**src/rtl/video_cap_pkg.sv**
```systemverilog
// Shared types and widths for the DVP camera capture path.
package video_cap_pkg;

  localparam int unsigned X_W = 12;
  localparam int unsigned Y_W = 11;

  typedef enum logic [1:0] {
    S_SKIP,
    S_IDLE,
    S_SYNC,
    S_ACTIVE
  } cap_state_e;

  typedef struct packed {
    logic [4:0] r;
    logic [5:0] g;
    logic [4:0] b;
  } rgb565_t;

  // Combine the two bytes of a pixel; first is the byte that arrived first on the bus.
  function automatic rgb565_t pair_bytes(input logic [7:0] first, input logic [7:0] second,
                                         input bit hi_first);
    return rgb565_t'(hi_first ? {first, second} : {second, first});
  endfunction

endpackage

```
**src/rtl/dvp_sync_edge.sv**
```systemverilog
// Two-stage register for camera sync lines; presents the first-stage level plus
// single-cycle rise/fall strobes derived from stage 1 against stage 2.
module dvp_sync_edge #(
  parameter int unsigned W = 2
) (
  input  logic         I_clk,
  input  logic         I_rst,
  input  logic [W-1:0] I_sig,
  output logic [W-1:0] O_level,
  output logic [W-1:0] O_rise,
  output logic [W-1:0] O_fall
);

  logic [W-1:0] d1_q;
  logic [W-1:0] d2_q;

  always_ff @(posedge I_clk) begin
    if (I_rst) begin
      d1_q <= '0;
      d2_q <= '0;
    end else begin
      d1_q <= I_sig;
      d2_q <= d1_q;
    end
  end

  always_comb begin
    O_level = d1_q;
    O_rise  = d1_q & ~d2_q;
    O_fall  = ~d1_q & d2_q;
  end

endmodule

```
**src/rtl/dvp_rgb565_capture.sv**
```systemverilog
// OV2640 DVP capture: skips settling frames, pairs bytes into RGB565, crops a window
// and drives frame-buffer vs_n/de/data, with frame counting and malformed-input flags.
module dvp_rgb565_capture
  import video_cap_pkg::*;
#(
  parameter int unsigned H_RES       = 1024,
  parameter int unsigned V_RES       = 768,
  parameter int unsigned H_START     = 0,
  parameter int unsigned V_START     = 0,
  parameter int unsigned SKIP_FRAMES = 2,
  parameter bit          HI_FIRST    = 1'b1,
  parameter bit          VS_POL      = 1'b1
) (
  input  logic        I_clk,
  input  logic        I_rst,
  input  logic        I_enable,
  input  logic        I_vsync,
  input  logic        I_href,
  input  logic [7:0]  I_data,
  output logic        O_vs_n,
  output logic        O_de,
  output logic [15:0] O_data,
  output logic [15:0] O_frame_cnt,
  output logic        O_line_err,
  output logic        O_frame_err
);

  localparam logic [X_W-1:0] XStart   = X_W'(H_START);
  localparam logic [X_W-1:0] XRes     = X_W'(H_RES);
  localparam logic [X_W-1:0] XEnd     = X_W'(H_START + H_RES);
  localparam logic [Y_W-1:0] YStart   = Y_W'(V_START);
  localparam logic [Y_W-1:0] YRes     = Y_W'(V_RES);
  localparam logic [Y_W-1:0] YEnd     = Y_W'(V_START + V_RES);
  localparam logic [15:0]    SkipLast = 16'(SKIP_FRAMES - 1);

  logic [1:0] sync_level, sync_rise, sync_fall;
  logic       vs_rise, vs_fall, href_level, href_fall;
  logic [7:0] data_d1_q;

  dvp_sync_edge #(
    .W(2)
  ) u_sync_edge (
    .I_clk  (I_clk),
    .I_rst  (I_rst),
    .I_sig  ({(I_vsync == VS_POL), I_href}),
    .O_level(sync_level),
    .O_rise (sync_rise),
    .O_fall (sync_fall)
  );

  assign vs_rise    = sync_rise[1];
  assign vs_fall    = sync_fall[1];
  assign href_level = sync_level[0];
  assign href_fall  = sync_fall[0];

  cap_state_e     state_q, state_d;
  logic [15:0]    skip_cnt_q, skip_cnt_d;
  logic [X_W-1:0] x_q, x_d;
  logic [Y_W-1:0] y_q, y_d;
  logic           phase_q, phase_d;
  logic [7:0]     byte_q, byte_d;
  logic           de_q, de_d;
  rgb565_t        data_q, data_d;
  logic [15:0]    frame_cnt_q, frame_cnt_d;
  logic           line_err_q, line_err_d;
  logic           frame_err_q, frame_err_d;

  logic [X_W-1:0] x_inc, x_off;
  logic [Y_W-1:0] y_inc, y_off, y_line;
  logic           in_win;

  always_ff @(posedge I_clk) begin
    if (I_rst) begin
      data_d1_q   <= '0;
      state_q     <= S_SKIP;
      skip_cnt_q  <= '0;
      x_q         <= '0;
      y_q         <= '0;
      phase_q     <= 1'b0;
      byte_q      <= '0;
      de_q        <= 1'b0;
      data_q      <= '0;
      frame_cnt_q <= '0;
      line_err_q  <= 1'b0;
      frame_err_q <= 1'b0;
    end else begin
      data_d1_q   <= I_data;
      state_q     <= state_d;
      skip_cnt_q  <= skip_cnt_d;
      x_q         <= x_d;
      y_q         <= y_d;
      phase_q     <= phase_d;
      byte_q      <= byte_d;
      de_q        <= de_d;
      data_q      <= data_d;
      frame_cnt_q <= frame_cnt_d;
      line_err_q  <= line_err_d;
      frame_err_q <= frame_err_d;
    end
  end

  // Offsets wrap when below the window start, so one unsigned compare covers both bounds.
  always_comb begin
    x_inc  = (x_q == '1) ? x_q : x_q + X_W'(1);
    y_inc  = (y_q == '1) ? y_q : y_q + Y_W'(1);
    x_off  = x_q - XStart;
    y_off  = y_q - YStart;
    in_win = (x_off < XRes) && (y_off < YRes);
  end

  always_comb begin
    state_d     = state_q;
    skip_cnt_d  = skip_cnt_q;
    x_d         = x_q;
    y_d         = y_q;
    phase_d     = 1'b0;
    byte_d      = byte_q;
    de_d        = 1'b0;
    data_d      = data_q;
    frame_cnt_d = frame_cnt_q;
    line_err_d  = line_err_q;
    frame_err_d = frame_err_q;
    y_line      = y_q;

    unique case (state_q)
      S_SKIP: begin
        if (SKIP_FRAMES == 0) begin
          state_d = S_IDLE;
        end else if (vs_rise) begin
          if (skip_cnt_q == SkipLast) begin
            state_d    = S_IDLE;
            skip_cnt_d = '0;
          end else begin
            skip_cnt_d = skip_cnt_q + 16'd1;
          end
        end
      end
      S_IDLE: begin
        if (vs_rise && I_enable) state_d = S_SYNC;
      end
      S_SYNC: begin
        if (vs_fall) begin
          x_d     = '0;
          y_d     = '0;
          state_d = S_ACTIVE;
        end
      end
      S_ACTIVE: begin
        if (href_level) begin
          phase_d = ~phase_q;
          if (!phase_q) begin
            byte_d = data_d1_q;
          end else begin
            // A pixel coinciding with frame end is dropped so de never overlaps vs_n low.
            if (in_win && !vs_rise) begin
              de_d   = 1'b1;
              data_d = pair_bytes(byte_q, data_d1_q, HI_FIRST);
            end
            x_d = x_inc;
          end
        end
        if (href_fall) begin
          y_line = y_inc;
          x_d    = '0;
          if (phase_q || (x_q < XEnd)) line_err_d = 1'b1;
        end
        y_d = y_line;
        if (vs_rise) begin
          frame_cnt_d = frame_cnt_q + 16'd1;
          if (y_line < YEnd) frame_err_d = 1'b1;
          state_d = I_enable ? S_SYNC : S_IDLE;
        end
      end
      default: state_d = S_SKIP;
    endcase
  end

  always_comb begin
    O_vs_n      = (state_q != S_SYNC);
    O_de        = de_q;
    O_data      = data_q;
    O_frame_cnt = frame_cnt_q;
    O_line_err  = line_err_q;
    O_frame_err = frame_err_q;
  end

endmodule

```
**config.mk**
```make
export PLATFORM = ihp-sg13g2
export DESIGN_NAME = dvp_rgb565_capture
export DESIGN_NICKNAME = d
export VERILOG_FILES = /design/src/rtl/video_cap_pkg.sv /design/src/rtl/dvp_sync_edge.sv /design/src/rtl/dvp_rgb565_capture.sv
export SDC_FILE = /design/constraint.sdc
export NUM_CORES = 1
export LEC_CHECK = 0
export BUFFER_PORTS_ARGS = -buffer_cell sg13g2_buf_2
export CORE_MARGIN = 17
export CORE_UTILIZATION = 45
export CTS_BUF_LIST = sg13g2_buf_4 sg13g2_buf_8
export DETAILED_ROUTE_END_ITERATION = 7
export HOLD_SLACK_MARGIN = 0.08
export PLACE_DENSITY = 0.75
export SYNTH_ARGS = -nofsm -noshare
export SYNTH_HDL_FRONTEND = slang
export SYNTH_SLANG_ARGS = --single-unit
```
**constraint.sdc**
```tcl
create_clock -name I_clk -period 1.7 [get_ports I_clk]
set_clock_uncertainty 0.05 [all_clocks]
set_input_delay 0.17 -clock I_clk [delete_from_list [all_inputs] [get_ports I_clk]]
set_output_delay 0.17 -clock I_clk [all_outputs]
set_load 0.05 [all_outputs]
```
==> results of run 1 <==
==> tightest hold or removal path, delay by kind of cell, from the launching register on <==
| family | cells | cell delay [ns] |
|---|---|---|
| compound gates | 1 | 0.05 |
| simple gates | 1 | 0.04 |
| flops | 1 | 0.18 |
==> final cells by class <==
cell class / count / area (um2) / share of cell area, %
Sequential cell: 97 / 4750 / 46.3
Multi-Input combinational cell: 349 / 3360 / 32.7
Timing Repair Buffer: 88 / 835 / 8.13
Tie cell: 97 / 704 / 6.86
Clock buffer: 17 / 392 / 3.82
Inverter: 26 / 142 / 1.38
Clock inverter: 15 / 81.6 / 0.795
==> power breakdown <==
| group | switching [mW] | internal [mW] | total [mW] |
|---|---|---|---|
| registers | 0.0130 | 3.11 | 3.13 |
| logic | 0.0734 | 0.0454 | 0.119 |
| clock network | 0.566 | 0.737 | 1.30 |
| total | 0.652 | 3.90 | 4.55 |
==> what timing repair did <==
item,4_1_cts,5_1_grt
endpoints found under the hold margin,13,0
hold buffers,12,0
setup buffers,0,0
setup endpoints to repair,0,0
==> cell usage in the layout, fill, tap and decap left out, types with 12 or more instances in the layout <==
cell type,instances
dfrbpq_1,97
tiehi,97
nand2_1,72
nor2_1,57
buf_2,48
a21oi_1,42
inv_1,41
buf_1,28
xor2_1,24
o21ai_1,19
nand4_1,17
nand3_1,16
buf_8,16
nor2b_1,15
nor3_1,12
dlygate4sd3_1,12
==> worst max path at each step <==
stage,start,to,slack [ns],depth (start not counted)
6_report,x_q[1]$_SDFFE_PP0P_,x_q[9]$_SDFFE_PP0P_,0.30,6
5_1_grt,x_q[1]$_SDFFE_PP0P_,x_q[9]$_SDFFE_PP0P_,0.16,6
4_1_cts,x_q[1]$_SDFFE_PP0P_,x_q[9]$_SDFFE_PP0P_,0.31,6
3_5_place_dp,x_q[1]$_SDFFE_PP0P_,x_q[9]$_SDFFE_PP0P_,0.33,6
3_3_place_gp,x_q[1]$_SDFFE_PP0P_,x_q[9]$_SDFFE_PP0P_,0.40,6
2_1_floorplan,O_frame_cnt[2]$_SDFFE_PP0P_,O_frame_cnt[14]$_SDFFE_PP0P_,0.41,6
==> per-layer routing <==
| layer | up-vias | GRT usage, % |
|---|---|---|
| Metal5 | - | 0 |
| Metal4 | 0 | 0 |
| Metal1 | 2020 | - |
| Metal2 | 1620 | 17.1 |
| Metal3 | 63 | 10.3 |
==> logic make-up after synthesis <==
group	Yosys count	share of synthesized area, %
AOI/OAI and AO/OA	72	7.93
xor gates and xnor gates	32	5.40
buffers and inverters	54	5.65
DFF	97	55.2
muxes	4	0.844
other	1	0.0844
and+or+nand+nor	241	24.9
==> metrics by stage <==
step	hold slack, ns	cells	area [um2]
floorplan	0.210	597	9300
detailed placement	0.238	645	9590
global route	0.262	689	10300
global placement	0.230	645	9590
finish	0.247	689	10300
CTS	0.251	689	10300
==> sequential cells by signal, indices dropped and copies added, names as in the netlist <==
register	flops
O_data	16
O_frame_cnt	16
skip_cnt_q	16
x_q	12
y_q	11
byte_q	8
data_d1_q	8
state_q	2
u_sync_edge.O_level	2
u_sync_edge.d2_q	2
O_de	1
O_frame_err	1
O_line_err	1
phase_q	1
==> impl_metrics.tcl, run 1 <==
set metrics [dict create \
    utilization_pct 54.8 \
    post-synth-top-count-cell "dfrbpq_1" \
    core_mm2 0.0187 \
    yosys-top-cells-area "dfrbpq_1 (55%), nand2_1 (6.1%), nor2_1 (4.8%)" \
    fin_nets 689 \
    yosys-top-cells-count "dfrbpq_1 (97), nand2_1 (72), nor2_1 (57)" \
    globalRouteOverflowTotal 0 \
    hp-class "flip-flop to flip-flop" \
    ctsHtreeMaxLevel 4 \
    drt_iter0_markers 162 \
    critical_path_class "flip-flop to flip-flop" \
    syn-instance-count 501 \
    cts.repair.resized 0 \
    worst_slew_pin_slew_ns 0.294 \
    ir_drop_mv 4.08 \
    grtUsageTotal_pct 6.67 \
    regToRegSetupSlack_ns 0.30 \
    synth_top_area_share_pct 55.2 \
    fin_crit_ns 1.40 \
    wl_metal3_um 5780 \
    crit_chain "nand4_1 -> nor4_2 -> nor3_1 -> nand2b_1 -> buf_1 -> o21ai_1" \
    routed_via_density 5.37 \
    cts_made_buffers 17 \
    synth_top_area_cell "dfrbpq_1" \
    fin_setup_tns_ns 0 \
    dieArea_mm2 0.0297 \
    synth.distinct_cells 37 \
    port_buffers 48 \
    highest_layer "Metal4" \
    synth_area_per_cell_um2 17.2 \
    layout-drive-gt1-share_pct 10.9 \
    tapCellCount 0 \
    rows 36 \
    cp_data_arrival_time_ns 1.56 \
    setup_slack_ns 0.302 \
    gp_congestion 0.496 \
    cp_max_fo 8 \
    grt_pass1_vias 3895 \
    drv_fanout 1 \
    crit_path_end_kind "flip-flop" \
    finalHoldViolations 0 \
    wl_per_cell_um 19.7 \
    netlist_area_mm2 0.00860 \
    wl_metal4_um 233 \
    firstDrtPassIters 4 \
    power.density_mw_per_mm2 443 \
    whs_endpoint "byte_q[3]$_SDFFE_PP0P_" \
    yosys_most_used_dff "dfrbpq_1" \
    ys.warnings.count 1 \
    setup_viol 0 \
    cp-start-kind "flip-flop" \
    path_delay_family "simple AND/OR/NAND/NOR gates" \
    grt_pass1_wl_um 23000 \
    maxSlewViolCount 0 \
    die_h_um 172 \
    clk_pin_slew_worst_paths_ns 0.04 \
    clock_sinks 97 \
    r2r_end "x_q[9]$_SDFFE_PP0P_" \
    cts_root_buffer "buf_4" \
    holdPathStages 2 \
    status "complete, but fails checks" \
    drt-metal2-wl_um 7560 \
    antenna_found_initial 0 \
    ant_nets 0 \
    drv_cap 0 \
    p_total_mw 4.55 \
    cts_tree "done" \
    post-route-period-util_pct 82.2 \
    die_w_um 172 \
    p_leak_nw 575 \
    failed_checks "fanout limit" \
    syn_to_final_growth_pct 19.3 \
    place_hpwl_um 10500 \
    synth_seq_cells 97 \
    max_stage_delay_ns 0.26 \
    reg2reg_from "x_q[1]$_SDFFE_PP0P_" \
    holdCritStartpoint "data_d1_q[3]$_SDFF_PP0_" \
    r2r_cells 6 \
    pre_cts_ws_ns 0.329 \
    ios 49 \
    rsz0062_at_grt "false" \
    totalWireLength_um 13600 \
    ys_seq_area_share_pct 55.2 \
    clock_path_buffers 2 \
    start_util_pct 45.9 \
    required_ns 1.86 \
    fmax_ghz 0.715 \
    fillers 1033 \
    vias 3703 \
    critical_path_buf_inv_count 1 \
    grt_max_degree 17 \
    num_antenna_cells 0 \
    max_slew_margin_pct 88.3 \
    slowest_stage "nand4_1" \
    clock_latency_ns 0.34 \
    drc 0 \
]
Power figures use the tool's default switching activity.
==> inputs of run 2 (changes only) <==
Clock period 1.7 ns to 1.41 ns, I/O delays scaled along.
==> run 2 against run 1 <==
Effect of this change: the flow still finishes with violations (fanout limit); largest power group unchanged; clock power is 22% higher; flip-flop and latch count stayed put; via count is 1.5% higher; first-iteration DRC count is 12% higher; routed wire length is 0.99% higher; cell count is 1.9% higher; hold slack worse by 0.0049 ns; count of clock-buffer cells in the layout stayed put; power is 21% higher; die area stayed put; non-clock buffer count is 13 higher; register-to-register slack worse by 0.17 ns.
==> impl_metrics.tcl, run 2 (synthesis gave the netlist of run 1 again) <==
set metrics [dict create \
    p_leak_nw 568 \
    failed_checks "fanout limit" \
    rows 36 \
    grt_max_degree 17 \
    final_cell_mix "dfrbpq_1 (97), tiehi (97), nand2_1 (72)" \
    tapCellCount 0 \
    required_ns 1.58 \
    die_h_um 172 \
    gp_congestion 0.493 \
    maxSlewViolCount 0 \
    cp-start-kind "flip-flop" \
    hold_ws_ns 0.242 \
    drv_fanout 1 \
    status "complete, but fails checks" \
    hp-class "flip-flop to flip-flop" \
    clock_path_buffers 2 \
    port_buffers 48 \
    ctsHtreeMaxLevel 4 \
    fmax_ghz 0.782 \
    crit_path_end_kind "flip-flop" \
    cp_data_arrival_time_ns 1.45 \
    crit_chain "nand4_1 -> nor4_2 -> buf_2 -> buf_1 -> nand3_1 -> xor2_1 -> nor2_1" \
    fillers 1026 \
    post-route-period-util_pct 90.7 \
    start_util_pct 45.9 \
    finalHoldViolations 0 \
    critical_path_class "flip-flop to flip-flop" \
    wl_per_cell_um 19.5 \
    grt_use_metal4_pct 0 \
    ant_nets 0 \
    grt_pass1_wl_um 23200 \
    vias 3758 \
    cts_made_buffers 17 \
    max_slew_margin_pct 88.7 \
    num_antenna_cells 0 \
    grt_pass1_vias 3909 \
    routed_via_density 5.35 \
    power.density_mw_per_mm2 528 \
    dp_cells 648 \
    drv_cap 0 \
    ios 49 \
    globalRouteOverflowTotal 0 \
    fin_crit_ns 1.28 \
    regToRegSetupSlack_ns 0.13 \
    multiInputGateArea_mm2 0.00337 \
    globalRoute.busiestLayer "Metal2" \
    cts_tree "done" \
    clk_pin_slew_worst_paths_ns 0.04 \
    totalWireLength_um 13700 \
    slowest_stage "dfrbpq_1" \
    clock_sinks 97 \
    use_metal2_pct 17.0 \
    ir_drop_mv 9.91 \
    drc 0 \
    dieArea_mm2 0.0297 \
    setup_viol 0 \
    max_stage_delay_ns 0.23 \
    rsz0062_at_grt "false" \
    syn_to_final_growth_pct 21.0 \
    fin_nets 702 \
    ff_latch_area_mm2 0.00475 \
    antenna_found_initial 0 \
    worst_slew_pin_slew_ns 0.284 \
    clock_latency_ns 0.34 \
    use_metal3_pct 10.5 \
    grtUsageTotal_pct 6.69 \
    die_w_um 172 \
    layout-drive-gt1-share_pct 11.8 \
    drt_iter0_markers 181 \
    instances_no_fill 702 \
    cp_max_fo 8 \
    cts_root_buffer "buf_4" \
    firstDrtPassIters 4 \
    core_mm2 0.0187 \
    place_hpwl_um 10400 \
]
-- run 2: final cells by class --
type | instances | area share [%]
clock buffer | 17 | 3.76
clock inverter | 15 | 0.784
inverter | 26 | 1.36
multi-input combinational | 349 | 32.3
sequential | 97 | 45.6
tie | 97 | 6.76
timing repair buffer | 101 | 9.34
-- run 2: critical path: cells and delay by family, from the launching register on --
family	cells	cell delay, ns
buffers and inverters	2	0.28
DFF	1	0.23
and+or+nand+nor	4	0.46
xor gates and xnor gates	1	0.12
-- run 2: metal layers --
layer   routed length [um]  up-vias
Metal5                   0        -
Metal4                 264        0
Metal3                5830       65
Metal2                7610     1645
Metal1                   -     2048
-- run 2: what timing repair did --
item,4_1_cts,5_1_grt
endpoints found under the setup margin,1,17
pin swaps,0,4
setup buffers,1,6
gates resized for setup,0,2
endpoints found under the hold margin,17,0
cloned,0,0
hold buffers,15,0
-- run 2: metrics by stage --
stage	utilization, %	total power [mW]	instance area (um2)	setup TNS [ns]	setup WS, ns
CTS	55.2	5.52	10400	0	0.0239
finish	55.5	5.50	10400	0	0.131
global route	55.5	5.66	10400	0	0.00814
detailed placement	51.3	3.93	9620	-0.0000346	-0.0000346
floorplan	-	3.90	9300	0	0.121
global placement	51.3	3.92	9620	0	0.0843
-- run 2: worst paths after layout --
check	endpoint	start	cells after the start
setup / recovery	O_frame_cnt[7]$_SDFFE_PP0P_	O_frame_cnt[0]$_SDFFE_PP0P_	7
hold / removal	O_line_err$_SDFFE_PP0P_	O_line_err$_SDFFE_PP0P_	2
setup reg to reg	O_frame_cnt[7]$_SDFFE_PP0P_	O_frame_cnt[0]$_SDFFE_PP0P_	7
hold reg to reg	O_line_err$_SDFFE_PP0P_	O_line_err$_SDFFE_PP0P_	2
-- run 2: power by group --
| part | switching [mW] | total (mW) | internal [mW] |
|---|---|---|---|
| sequential | 0.0153 | 3.77 | 3.75 |
| clock | 0.691 | 1.58 | 0.889 |
| combinational | 0.0877 | 0.149 | 0.0610 |
==> inputs of run 3 (changes only) <==
Settings changed: CORE_MARGIN 17 to 25.
==> run 3 against run 2 <==
Effect of this change: critical path depth is 2 lower; critical path type unchanged; clock power hardly changed; the flow still finishes with violations (fanout limit); sequential share of layout area is 0.57 points lower; power is 0.25% higher; die area is 19% higher; global-route usage is 0.86 points lower; count of clock-buffer cells in the layout stayed put.
==> impl_metrics.tcl, run 3 (synthesis gave the netlist of run 1 again) <==
set metrics [dict create \
    routed_via_density 5.36 \
    instances_no_fill 713 \
    wl_per_cell_um 21.0 \
    final_cell_mix "dfrbpq_1 (97), tiehi (97), nand2_1 (72)" \
    hold_ws_ns 0.235 \
    clock_sinks 97 \
    die_w_um 188 \
    drv_fanout 1 \
    pwr-share-seq_pct 68.4 \
    ctsHtreeMaxLevel 4 \
    globalRouteOverflowTotal 0 \
    ir_drop_mv 4.93 \
    setup_slack_ns 0.106 \
    core_mm2 0.0187 \
    multiInputGateArea_mm2 0.00337 \
    tapCellCount 0 \
    place_hpwl_um 11500 \
    vias 3823 \
    hp-class "flip-flop to flip-flop" \
    firstDrtPassIters 4 \
    cp_max_fo 6 \
    pre_cts_ws_ns -0.0396 \
    setup_viol 0 \
    p_clk_share_pct 28.8 \
    port_buffers 48 \
    max_slew_margin_pct 87.6 \
    power_frac_comb_pct 2.8 \
    clock_latency_ns 0.34 \
    cp_data_arrival_time_ns 1.46 \
    ant_nets 0 \
    die_h_um 188 \
    fillers 1009 \
    cts_root_buffer "buf_4" \
    power.density_mw_per_mm2 523 \
    clk_pin_slew_worst_paths_ns 0.04 \
    post-route-period-util_pct 92.5 \
    num_antenna_cells 0 \
    design_area_mm2 0.0105 \
    critical_path_class "flip-flop to flip-flop" \
    cp-start-kind "flip-flop" \
    dpl_cell_area_mm2 0.00972 \
    ios 49 \
    totalWireLength_um 15000 \
    failed_checks "fanout limit" \
    fmax_ghz 0.767 \
    grtUsageTotal_pct 5.83 \
    internal-power_mw 4.71 \
    ff_latch_area_mm2 0.00475 \
    worst_slew_pin_slew_ns 0.312 \
    maxSlewViolCount 0 \
    cts_tree "done" \
    grt_pass1_vias 3936 \
    switchingPower_mw 0.805 \
    clock_path_buffers 2 \
    fin_setup_tns_ns 0 \
    fin_crit_ns 1.30 \
    dp_cells 658 \
    drv_cap 0 \
    finalHoldViolations 0 \
    holdPathStages 2 \
    cts_made_buffers 17 \
    start_util_pct 45.9 \
    grt_max_degree 17 \
    dieArea_mm2 0.0354 \
    netSwitchingFraction_pct 14.6 \
    status "complete, but fails checks" \
    r2r_cells 5 \
    p_total_mw 5.51 \
    rows 36 \
    drt_iter0_markers 217 \
    gp_congestion 0.491 \
    drc 0 \
    crit_path_end_kind "flip-flop" \
    p_leak_nw 564 \
    antenna_found_initial 0 \
    layout-drive-gt1-share_pct 12.5 \
    required_ns 1.57 \
    syn_to_final_growth_pct 22.5 \
    grt_pass1_wl_um 24400 \
    utilization_pct 56.2 \
    fin_nets 713 \
]
-- run 3: cell types whose count changed in the layout (fill, tap and decap cells not counted), sizes merged --
cell / change
buf: +10
dlygate4sd3: +1
-- run 3: cell type report --
cell class	instances	share of cell area (%)
Timing Repair Buffer	112	10.4
Multi-Input combinational cell	349	32.0
Tie cell	97	6.68
Clock inverter	15	0.774
Clock buffer	17	3.72
Inverter	26	1.34
Sequential cell	97	45.1
-- run 3: routing by layer --
| layer | global-route usage (%) | share of wire (%) | routed length, um |
|---|---|---|---|
| Metal2 | 15.2 | 57 | 8480 |
| Metal3 | 8.86 | 41 | 6110 |
| Metal4 | 0 | 2.5 | 377 |
| Metal5 | 0 | 0 | 0 |
-- run 3: worst max-delay path, stage by stage (launching register included) --
cell      delay, ns
dfrbpq_1       0.22
nand4_1        0.28
nor4_2         0.22
nand3b_1       0.15
nand2_2        0.13
a22oi_1        0.12
-- run 3: path summary, 6_finish.rpt --
| check | slack (ns) | end | start |
|---|---|---|---|
| setup / recovery | 0.11 | y_q[6]$_SDFFE_PP0P_ | y_q[2]$_SDFFE_PP0P_ |
| hold reg to reg | 0.24 | O_data[6]$_SDFFE_PP0P_ | data_d1_q[6]$_SDFF_PP0_ |
| hold / removal | 0.24 | O_data[6]$_SDFFE_PP0P_ | data_d1_q[6]$_SDFF_PP0_ |
| setup reg to reg | 0.11 | y_q[6]$_SDFFE_PP0P_ | y_q[2]$_SDFFE_PP0P_ |
-- run 3: what timing repair did --
item / in CTS / in global routing
hold buffers: 16 / 0
endpoints found under the hold margin: 26 / 0
setup buffers: 2 / 5
pin swaps: 1 / 5
setup endpoints to repair: 14 / 31
gates resized for setup: 0 / 5
-- run 3: power by group through the flow --
stage	clock network (mW)	registers [mW]	logic (mW)
after global routing	1.74	3.77	0.173
final	1.59	3.77	0.153
after CTS	1.63	3.77	0.147
after global placement	0	3.81	0.116
after detailed placement	0	3.81	0.120
after floorplan	0	3.81	0.0930
